## src/rtl/aes128_key_sched_fwd.sv

```systemverilog
// Iterative forward AES-128 key schedule: presents round keys 0..10, one per
// cycle, and holds round key 10 as the seed for the inverse key expansion.
// Optional feature macro: AES128_KEYSCHED_STORE_EN adds an 11-entry round-key
// store with a registered read port (rk_rd_addr / rk_rd_data).
module aes128_key_sched_fwd (
  input  logic         clk_sys,
  input  logic         rst_sys,
  input  logic         key_load,
  input  logic [127:0] cipher_key,
  output logic         key_busy,
  output logic         rkey_valid,
  output logic [127:0] round_key_out,
  output logic [3:0]   round_num_out,
  output logic [127:0] round_key_10,
  output logic         key_done
`ifdef AES128_KEYSCHED_STORE_EN
  ,
  input  logic [3:0]   rk_rd_addr,
  output logic [127:0] rk_rd_data
`endif
);

  typedef enum logic [1:0] {StIdle, StExpand, StDone} state_e;

  state_e       state_q;
  logic [127:0] key_q;
  logic [3:0]   rnd_q;
  logic [7:0]   rcon_q;
  logic         valid_q;
  logic         busy_q;
  logic [127:0] rk10_q;
  logic         done_q;

  logic [127:0] key_next;
  logic [7:0]   rcon_next;
  logic         accept;

  // GF(2^8) multiply modulo x^8 + x^4 + x^3 + x + 1.
  function automatic logic [7:0] gf_mul(input logic [7:0] a, input logic [7:0] b);
    logic [7:0] p;
    logic [7:0] aa;
    p  = 8'h00;
    aa = a;
    for (int i = 0; i < 8; i++) begin
      if (b[i]) p = p ^ aa;
      aa = {aa[6:0], 1'b0} ^ (aa[7] ? 8'h1b : 8'h00);
    end
    return p;
  endfunction

  // Multiplicative inverse as a^254 = product of a^(2^i), i = 1..7; maps 0 to 0.
  function automatic logic [7:0] gf_inv(input logic [7:0] a);
    logic [7:0] y;
    logic [7:0] p;
    y = a;
    p = 8'h01;
    for (int i = 1; i < 8; i++) begin
      y = gf_mul(y, y);
      p = gf_mul(p, y);
    end
    return p;
  endfunction

  // AES S-box (fwd = 1) or inverse S-box (fwd = 0), computed rather than tabled.
  function automatic logic [7:0] aes128_sbox(input logic [7:0] b, input logic fwd);
    logic [7:0] x;
    logic [7:0] y;
    if (fwd) begin
      x = gf_inv(b);
      y = x ^ {x[6:0], x[7]} ^ {x[5:0], x[7:6]} ^ {x[4:0], x[7:5]} ^ {x[3:0], x[7:4]}
          ^ 8'h63;
    end else begin
      x = {b[6:0], b[7]} ^ {b[4:0], b[7:5]} ^ {b[1:0], b[7:2]} ^ 8'h05;
      y = gf_inv(x);
    end
    return y;
  endfunction

  // Next round key from the registered key and the current Rcon.
  always_comb begin
    logic [31:0] rot;
    logic [31:0] t;
    logic [31:0] w0;
    logic [31:0] w1;
    logic [31:0] w2;
    logic [31:0] w3;
    rot = {key_q[23:0], key_q[31:24]};
    t   = {aes128_sbox(rot[31:24], 1'b1), aes128_sbox(rot[23:16], 1'b1),
           aes128_sbox(rot[15:8], 1'b1), aes128_sbox(rot[7:0], 1'b1)} ^ {rcon_q, 24'h0};
    w0  = key_q[127:96] ^ t;
    w1  = key_q[95:64] ^ w0;
    w2  = key_q[63:32] ^ w1;
    w3  = key_q[31:0] ^ w2;
    key_next  = {w0, w1, w2, w3};
    rcon_next = {rcon_q[6:0], 1'b0} ^ (rcon_q[7] ? 8'h1b : 8'h00);
  end

  assign accept = key_load && ((state_q == StIdle) || (state_q == StDone));

  // Control FSM and all registered outputs. round_key_10 and key_done are
  // loaded on the same edge that puts round 10 on the stream.
  always_ff @(posedge clk_sys) begin
    if (rst_sys) begin
      state_q <= StIdle;
      key_q   <= 128'h0;
      rnd_q   <= 4'd0;
      rcon_q  <= 8'h01;
      valid_q <= 1'b0;
      busy_q  <= 1'b0;
      rk10_q  <= 128'h0;
      done_q  <= 1'b0;
    end else begin
      case (state_q)
        StIdle, StDone: begin
          if (key_load) begin
            key_q   <= cipher_key;
            rnd_q   <= 4'd0;
            rcon_q  <= 8'h01;
            valid_q <= 1'b1;
            busy_q  <= 1'b1;
            done_q  <= 1'b0;
            state_q <= StExpand;
          end
        end
        StExpand: begin
          if (rnd_q == 4'd10) begin
            valid_q <= 1'b0;
            busy_q  <= 1'b0;
            state_q <= StDone;
          end else begin
            key_q  <= key_next;
            rnd_q  <= rnd_q + 4'd1;
            rcon_q <= rcon_next;
            if (rnd_q == 4'd9) begin
              rk10_q <= key_next;
              done_q <= 1'b1;
            end
          end
        end
        default: state_q <= StIdle;
      endcase
    end
  end

  assign key_busy      = busy_q;
  assign rkey_valid    = valid_q;
  assign round_key_out = key_q;
  assign round_num_out = rnd_q;
  assign round_key_10  = rk10_q;
  assign key_done      = done_q;

`ifdef AES128_KEYSCHED_STORE_EN
  logic [127:0] rf_q [0:10];
  logic [127:0] rd_q;

  // Store each round key on the edge that presents it; the file is not reset.
  always_ff @(posedge clk_sys) begin
    if (!rst_sys) begin
      if (accept) begin
        rf_q[0] <= cipher_key;
      end else if ((state_q == StExpand) && (rnd_q != 4'd10)) begin
        rf_q[rnd_q + 4'd1] <= key_next;
      end
    end
  end

  // Registered read port; out-of-range addresses read as zero.
  always_ff @(posedge clk_sys) begin
    if (rst_sys) begin
      rd_q <= 128'h0;
    end else if (rk_rd_addr <= 4'd10) begin
      rd_q <= rf_q[rk_rd_addr];
    end else begin
      rd_q <= 128'h0;
    end
  end

  assign rk_rd_data = rd_q;
`endif

endmodule
```

## config.mk

```make
export PLATFORM = asap7
export DESIGN_NAME = aes128_key_sched_fwd
export DESIGN_NICKNAME = d
export VERILOG_FILES = /design/src/rtl/aes128_key_sched_fwd.sv
export SDC_FILE = /design/constraint.sdc
export NUM_CORES = 2
export LEC_CHECK = 0
export BUFFER_PORTS_ARGS = -buffer_cell BUFx2_ASAP7_75t_R
export CELL_PAD_IN_SITES_DETAIL_PLACEMENT = 0
export CELL_PAD_IN_SITES_GLOBAL_PLACEMENT = 1
export CORE_MARGIN = 3
export CORE_UTILIZATION = 42
export CORNER = WC
export CTS_BUF_LIST = BUFx8_ASAP7_75t_R
export CTS_CLUSTER_SIZE = 10
export DETAILED_ROUTE_END_ITERATION = 12
export GPL_ROUTABILITY_DRIVEN = 0
export PLACE_DENSITY_LB_ADDON = 0.1
export REMOVE_ABC_BUFFERS = 1
export SLEW_MARGIN = 0
export SYNTH_ARGS = -nofsm -noshare
export SYNTH_HDL_FRONTEND = slang
export SYNTH_SLANG_ARGS = --single-unit
```

## constraint.sdc

```tcl
# times in ps, capacitances in fF
create_clock -name clk_sys -period 3720 [get_ports clk_sys]
set_input_delay 186 -clock clk_sys [delete_from_list [all_inputs] [get_ports clk_sys]]
set_output_delay 186 -clock clk_sys [all_outputs]
set_load 10 [all_outputs]
```

==> Word-level counts from Yosys, hierarchy flattened <==
Cells that the tools add are included.
{ "totals": {"register_bits": 272, "latch_bits": 0, "mem_bits_rw": 0, "romBits": 0, "inputBits": 131, "output_inout_bits": 263, "word_cells": 1639, "n_memories": 0} }
{ "classes": {"add_sub_neg": 1, "mul": 0, "div_mod_pow": 0, "order_cmp": 0, "n_eq_ne": 8, "shift": 0, "n_mux": 832, "n_bitwise": 783, "reduce_logical": 8} }
{ "op_table": {"columns": ["operator", "count"], "rows": [
  ["$mux 8", 422],
  ["$xor 8x8->8", 380],
  ["$xor 8x5->8", 365],
  ["$mux 5", 369],
  ["$mux 128", 2],
  ["$pmux 128 s2", 1],
  ["$xor 32x32->32", 5],
  ["$mux 7", 4],
  ["$not 1->1 const A", 28],
  ["$mux 4", 6],
  ["$mux 6", 4],
  ["$not 4->4", 4],
  ["$pmux 8 s2", 1],
  ["$mux 2", 6],
  ["$mux 3", 4],
  ["$mux 1", 9],
  ["$reduce_and 3->1", 3],
  ["$eq 4x4->1 const B", 2],
  ["$ne 2x2->1 const B", 4],
  ["$pmux 4 s2", 1],
  ["$add 4x1->4 const B", 1],
  ["$pmux 1 s2", 2],
  ["$pmux 2 s2", 1],
  ["$reduce_and 4->1", 1],
  ["other kinds (7)", 7]
]} }

==> Logic depth before layout (Yosys ltp) <==
{ "depth": {"word_depth": 139, "ltp_mapped": 58, "mapped_depth_nobuf": 50} }

==> Worst setup path before layout <==
Ideal clock, no wire load.
{ "synth_path": {"path_type": "register to register", "startpoint": "register key_q[3], in the netlist round_key_out[3]", "endpoint": "register rk10_q[14], in the netlist round_key_10[14]", "setup_time_ps": 28.1, "t_arrival_ps": 2882.4, "required_time_ps": 3691.9, "setup_slack_ps": 809.5, "path_stages_with_launch": 54, "n_path_buf": 3, "period_less_slack_ps": 2910.5, "path_cell_list": "DFFHQNx1 BUFx2 INVx1 AO221x1 AO22x1 XNOR2x2 XNOR2x2 XNOR2x2 XNOR2x2 AND2x2 XNOR2x2 XNOR2x2 XOR2x2 XNOR2x2 BUFx2 INVx1 XNOR2x2 OA211x2 [18 not listed] XNOR2x2 NAND2x1 XNOR2x2 XNOR2x2 XNOR2x2 XOR2x2 XNOR2x2 XOR2x2 AND2x2 XNOR2x1 XNOR2x2 XNOR2x2 XNOR2x2 XNOR2x2 XNOR2x2 XNOR2x2 AO21x1 AND2x2"} }
{ "synth_between": {"elab_chain_len": 132, "word_cells_on_any_way": 389, "classes_between": "197 x mux; 192 x bitwise"} }
{ "synth_lines": {"columns": ["element", "line", "rtl"], "rows": [
  ["start, declared", "26", "logic [127:0] key_q;"],
  ["start signal, assigned", "116", "key_q <= cipher_key;"],
  ["start signal, assigned", "131", "key_q <= key_next;"],
  ["$xor 8x5->8", "46", "aa = {aa[6:0], 1'b0} ^ (aa[7] ? 8'h1b : 8'h00);"],
  ["$xor 8x8->8", "45", "if (b[i]) p = p ^ aa;"],
  ["$mux 8", "45", null],
  ["$xor 8x8->8", "45", null],
  ["$mux 8", "45", null],
  ["$xor 8x8->8", "45", null],
  ["$mux 8", "45", null],
  ["$xor 8x8->8", "45", null],
  ["[114 not listed]", null, null],
  ["$xor 8x8->8 (3 in a row)", "70", "y = x ^ {x[6:0], x[7]} ^ {x[5:0], x[7:6]} ^ {x[4:0], x[7:5]} ^ {x[3:0], x[7:4]}"],
  ["$xor 8x8->8 *", "70", null],
  ["$not 4->4 (no line) *", null, null],
  ["$xor 32x32->32 *", "89", "aes128_sbox(rot[15:8], 1'b1), aes128_sbox(rot[7:0], 1'b1)} ^ {rcon_q, 24'h0};"],
  ["$xor 32x32->32 *", "90", "w0 = key_q[127:96] ^ t;"],
  ["$xor 32x32->32 *", "91", "w1 = key_q[95:64] ^ w0;"],
  ["$xor 32x32->32 *", "92", "w2 = key_q[63:32] ^ w1;"],
  ["$xor 32x32->32 *", "93", "w3 = key_q[31:0] ^ w2;"],
  ["end signal, assigned", "135", "rk10_q <= key_next;"],
  ["end, declared", "31", "logic [127:0] rk10_q;"]
]} }
Mark *: on every way between the ends. The rest lies on a longest branch, timed or not.
A chain may end at the register's enable or synchronous reset.

==> Worst setup path after layout <==
{ "layout_path": {"startpoint": "register key_q[15], in the netlist round_key_out[15]", "endpoint": "register rk10_q[20], in the netlist round_key_10[20]"} }
{ "layout_between": {"elab_chain_len": 133, "word_cells_on_any_way": 390, "classes_between": "199 x mux; 191 x bitwise"} }
{ "layout_lines": {"columns": ["element", "line"], "rows": [
  ["$mux 5 or $mux 8 (tied branches)", "46, 45"],
  ["$xor 8x5->8 or $xor 8x8->8 (tied branches)", "46, 45"],
  ["$xor 8x8->8 or $mux 8 (tied branches)", "45"],
  ["$mux 8 or $xor 8x8->8 (tied branches)", "45"],
  ["$xor 8x8->8 or $mux 8 (tied branches)", "45"],
  ["$mux 8 or $xor 8x8->8 (tied branches)", "45"],
  ["$xor 8x8->8 or $mux 8 (tied branches)", "45"],
  ["$mux 8 or $xor 8x8->8 (tied branches)", "45"],
  ["[115 not listed]", null],
  ["$mux 8 *", "45"],
  ["$xor 8x8->8 (3 in a row)", "70"],
  ["$xor 8x8->8 *", "70"],
  ["$xor 32x32->32 *", "89"],
  ["$xor 32x32->32 *", "90"],
  ["$xor 32x32->32 *", "91"],
  ["$xor 32x32->32 *", "92"],
  ["$xor 32x32->32 *", "93"]
]} }
Marked as above.

==> run metrics <==
diode count 0; I/O Buffers 393; Iter 0 DRT Violations 1313; first-pass GRT wire length ~43000 um; Reg2Reg Depth 51; 1st-pass router iterations 4; Die Span Y about 56 um; Die Wd roughly 56 um; Crit. End Element flop; cell mode on critical path XNOR2x1; DR vias roughly 77000; final design utilization between 40 and 50%; Yosys cell types between 50 and 60; Slew Viols, Final 0; Via density around 8.4; M2 wire length 13110 um; Inst Count DP roughly 9000; slew margin rel. 0.7112%; Reg clk slew, reported paths approximately 22 ps; commonest non-fill, non-tap cells in the layout 2151 x XNOR2x2, 1058 x AND2x2, 676 x AO21x1; WHS Path Cells 2; CP Data Required Time roughly 3800 ps; maximum fanout along the worst path 15; final cell area excluding filler cells between 1000 and 1500 um^2; area post-placement 1053 um^2; core area ~2500 um^2; final period utilization 89.66%; Core Rows between 150 and 200; RSZ-0062 raised after global routing false; Hold Startpoint round_key_out[110]$_SDFFE_PP0P_; M3 WL roughly 14000 um; worst r2r src round_key_out[15]$_SDFFE_PP0P_; hold endpoint round_key_out[110]$_SDFFE_PP0P_; Mapped Cells between 8000 and 9000; startpoint types flop; Area growth, synth to finish 1.615%; post-DP HPWL about 23000 um; WP data arrival between 3000 and 4000 ps; H-Tree Depth 2; Mean Syn Cell Area 0.1213 um^2; status finished clean; Clock Tree Root BUFx8; main flop type after synthesis DFFHQNx1; CP peak stage delay roughly 130 ps; Seq/Total Area, Yosys under 10%; clk sinks 272; DR WL/cell 3.337 um; setup TNS 0 ps; r2r setup slk 385 ps; Die ar. approximately 3100 um^2; Setup Buffers After CTS 0; share of cells above drive strength 1 roughly 56%; Layout Cells excl Fill between 9000 and 10000; critical path's slowest cell DFFHQNx1; final clock skew 11.73 ps; Worst Hold Class reg2reg; number of global-route vias before repair between 60000 and 70000; Yosys reg bits 272; total CTS buffers 41; CTS tree built; post-CTS sizing 0; # hold bufs at CTS 0; final setup fails 0; ANT nets after route 0; latest clock arrival within the worst-skew pair roughly 140 ps; Syn Std Cell Area between 1000 and 1500 um^2; Syn. warnings 1; f_max between 200 and 300 MHz; asr flop ratio synth 0%; Post-route DRC 0; M4 WL 2836 um; Overflow after GRT 0; Final Hold Fails 0; clock buffer depth 3; Tmin final 3335 ps; critical path class reg2reg; IO Pins around 390; total track usage between 10% and 20%; Post-layout nets 8803; pin count of the biggest net entering global routing 75; FF-to-FF End round_key_10[20]$_SDFFE_PP0P_; commonest non-fill, non-tap cell in the layout XNOR2x2; Routed WL slightly above 30000 um; max cap viols 0; Initial Util 42.24%; Slew @ Worst Pin around 320 ps
## flip-flops by register name, summed over array words and instances, names as in the netlist
signal / flops
key_done: 1
round_num_out: 4
state_q: 2
key_busy: 1
rcon_q: 8
round_key_out: 128
round_key_10: 128
## metal layers
| metal | up-vias | track usage (%) | part of all wire (%) |
|---|---|---|---|
| M7 | - | 0 | 0 |
| M6 | 0 | 0 | 0 |
| M5 | 6 | 1.124 | 1.5 |
| M4 | 273 | 3.597 | 9.3 |
| M3 | 3734 | 21.72 | 46 |
| M2 | 44360 | 27.21 | 43 |
| M1 | 28680 | - | - |
## synthesized netlist by cell type (22+ instances only)
| master | instances | area (um^2) |
|---|---|---|
| OR3x1 | 376 | 32.89 |
| NOR3x1 | 68 | 10.91 |
| OR4x1 | 46 | 4.695 |
| AO211x2 | 78 | 18.20 |
| BUFx4f | 22 | 2.566 |
| XNOR2x2 | 2151 | 345.0 |
| AOI22x1 | 45 | 6.561 |
| OAI21x1 | 125 | 14.58 |
| OA21x2 | 388 | 39.60 |
| DFFHQNx1 | 272 | 79.32 |
| AND4x1 | 88 | 8.981 |
| AO21x1 | 677 | 59.22 |
| BUFx3 | 28 | 2.449 |
| INVx1 | 437 | 19.11 |
| AOI21x1 | 92 | 10.73 |
| OR2x2 | 82 | 7.173 |
| BUFx2 | 326 | 23.77 |
| XOR2x2 | 345 | 55.33 |
| AOI211x1 | 35 | 6.124 |
| BUFx8 | 42 | 7.348 |
| NAND3x1 | 66 | 10.59 |
| BUFx6f | 22 | 3.208 |
| AND2x2 | 1058 | 92.55 |
| AO221x1 | 34 | 4.957 |
| NAND2x1 | 384 | 33.59 |
| OA211x2 | 173 | 20.18 |
| XNOR2x1 | 143 | 25.02 |
| NOR2x1 | 365 | 31.93 |
| AO32x1 | 99 | 11.55 |
| AND3x1 | 397 | 34.73 |
| AO22x1 | 47 | 6.167 |
## per-stage QoR
stage,hold WS (ps),setup WS (ps)
final,99.64,384.8
after global placement,97.74,437.5
after CTS,90.22,402.4
after global routing,90.89,295.0
after floorplan,94.68,535.9
after detailed placement,98.50,414.3
## final cells by class
| class | count | area (um^2) |
|---|---|---|
| Fill cell | 12920 | 1415 |
| Sequential cell | 272 | 79.37 |
| Clock inverter | 23 | 1.648 |
| Timing Repair Buffer | 450 | 33.64 |
| Inverter | 449 | 19.90 |
| Multi-Input combinational cell | 7458 | 906.9 |
| Clock buffer | 52 | 9.098 |
| Tap cell | 461 | 13.44 |
## critical path, delay by kind of cell, from the launching register on
family,cells,cell delay (ps)
XOR/XNOR,18,1097
AND/OR/NAND/NOR,20,1186
buffers and inverters,2,170
flip-flops,1,135
AO/OA/AOI/OAI,11,690
## worst max-delay path by stage
stage / from / endpoint / cells after the start
final: round_key_out[15]$_SDFFE_PP0P_ / round_key_10[20]$_SDFFE_PP0P_ / 51
after global routing: round_key_out[15]$_SDFFE_PP0P_ / round_key_out[23]$_SDFFE_PP0P_ / 51
after CTS: round_key_out[12]$_SDFFE_PP0P_ / round_key_10[20]$_SDFFE_PP0P_ / 51
after detailed placement: round_key_out[12]$_SDFFE_PP0P_ / round_key_out[55]$_SDFFE_PP0P_ / 51
after global placement: round_key_out[12]$_SDFFE_PP0P_ / round_key_out[55]$_SDFFE_PP0P_ / 51
after floorplan: round_key_out[15]$_SDFFE_PP0P_ / round_key_10[20]$_SDFFE_PP0P_ / 50
## kinds of logic (layout without fill, tap and decap cells)
kind of cell | count (synthesis) | after routing | share of synthesized area, %
adders and majority gates | 2 | 2 | 0.02506
and+or+nand+nor | 2967 | 2967 | 26.06
buffers and inverters | 904 | 974 | 5.815
DFF | 272 | 272 | 7.575
AOI/OAI and AO/OA | 1847 | 1847 | 19.86
xor gates and xnor gates | 2642 | 2642 | 40.67
Power is left out: the tool's default activity adds up to more than one toggle a clock period on the data nets, which glitch-free logic cannot reach.
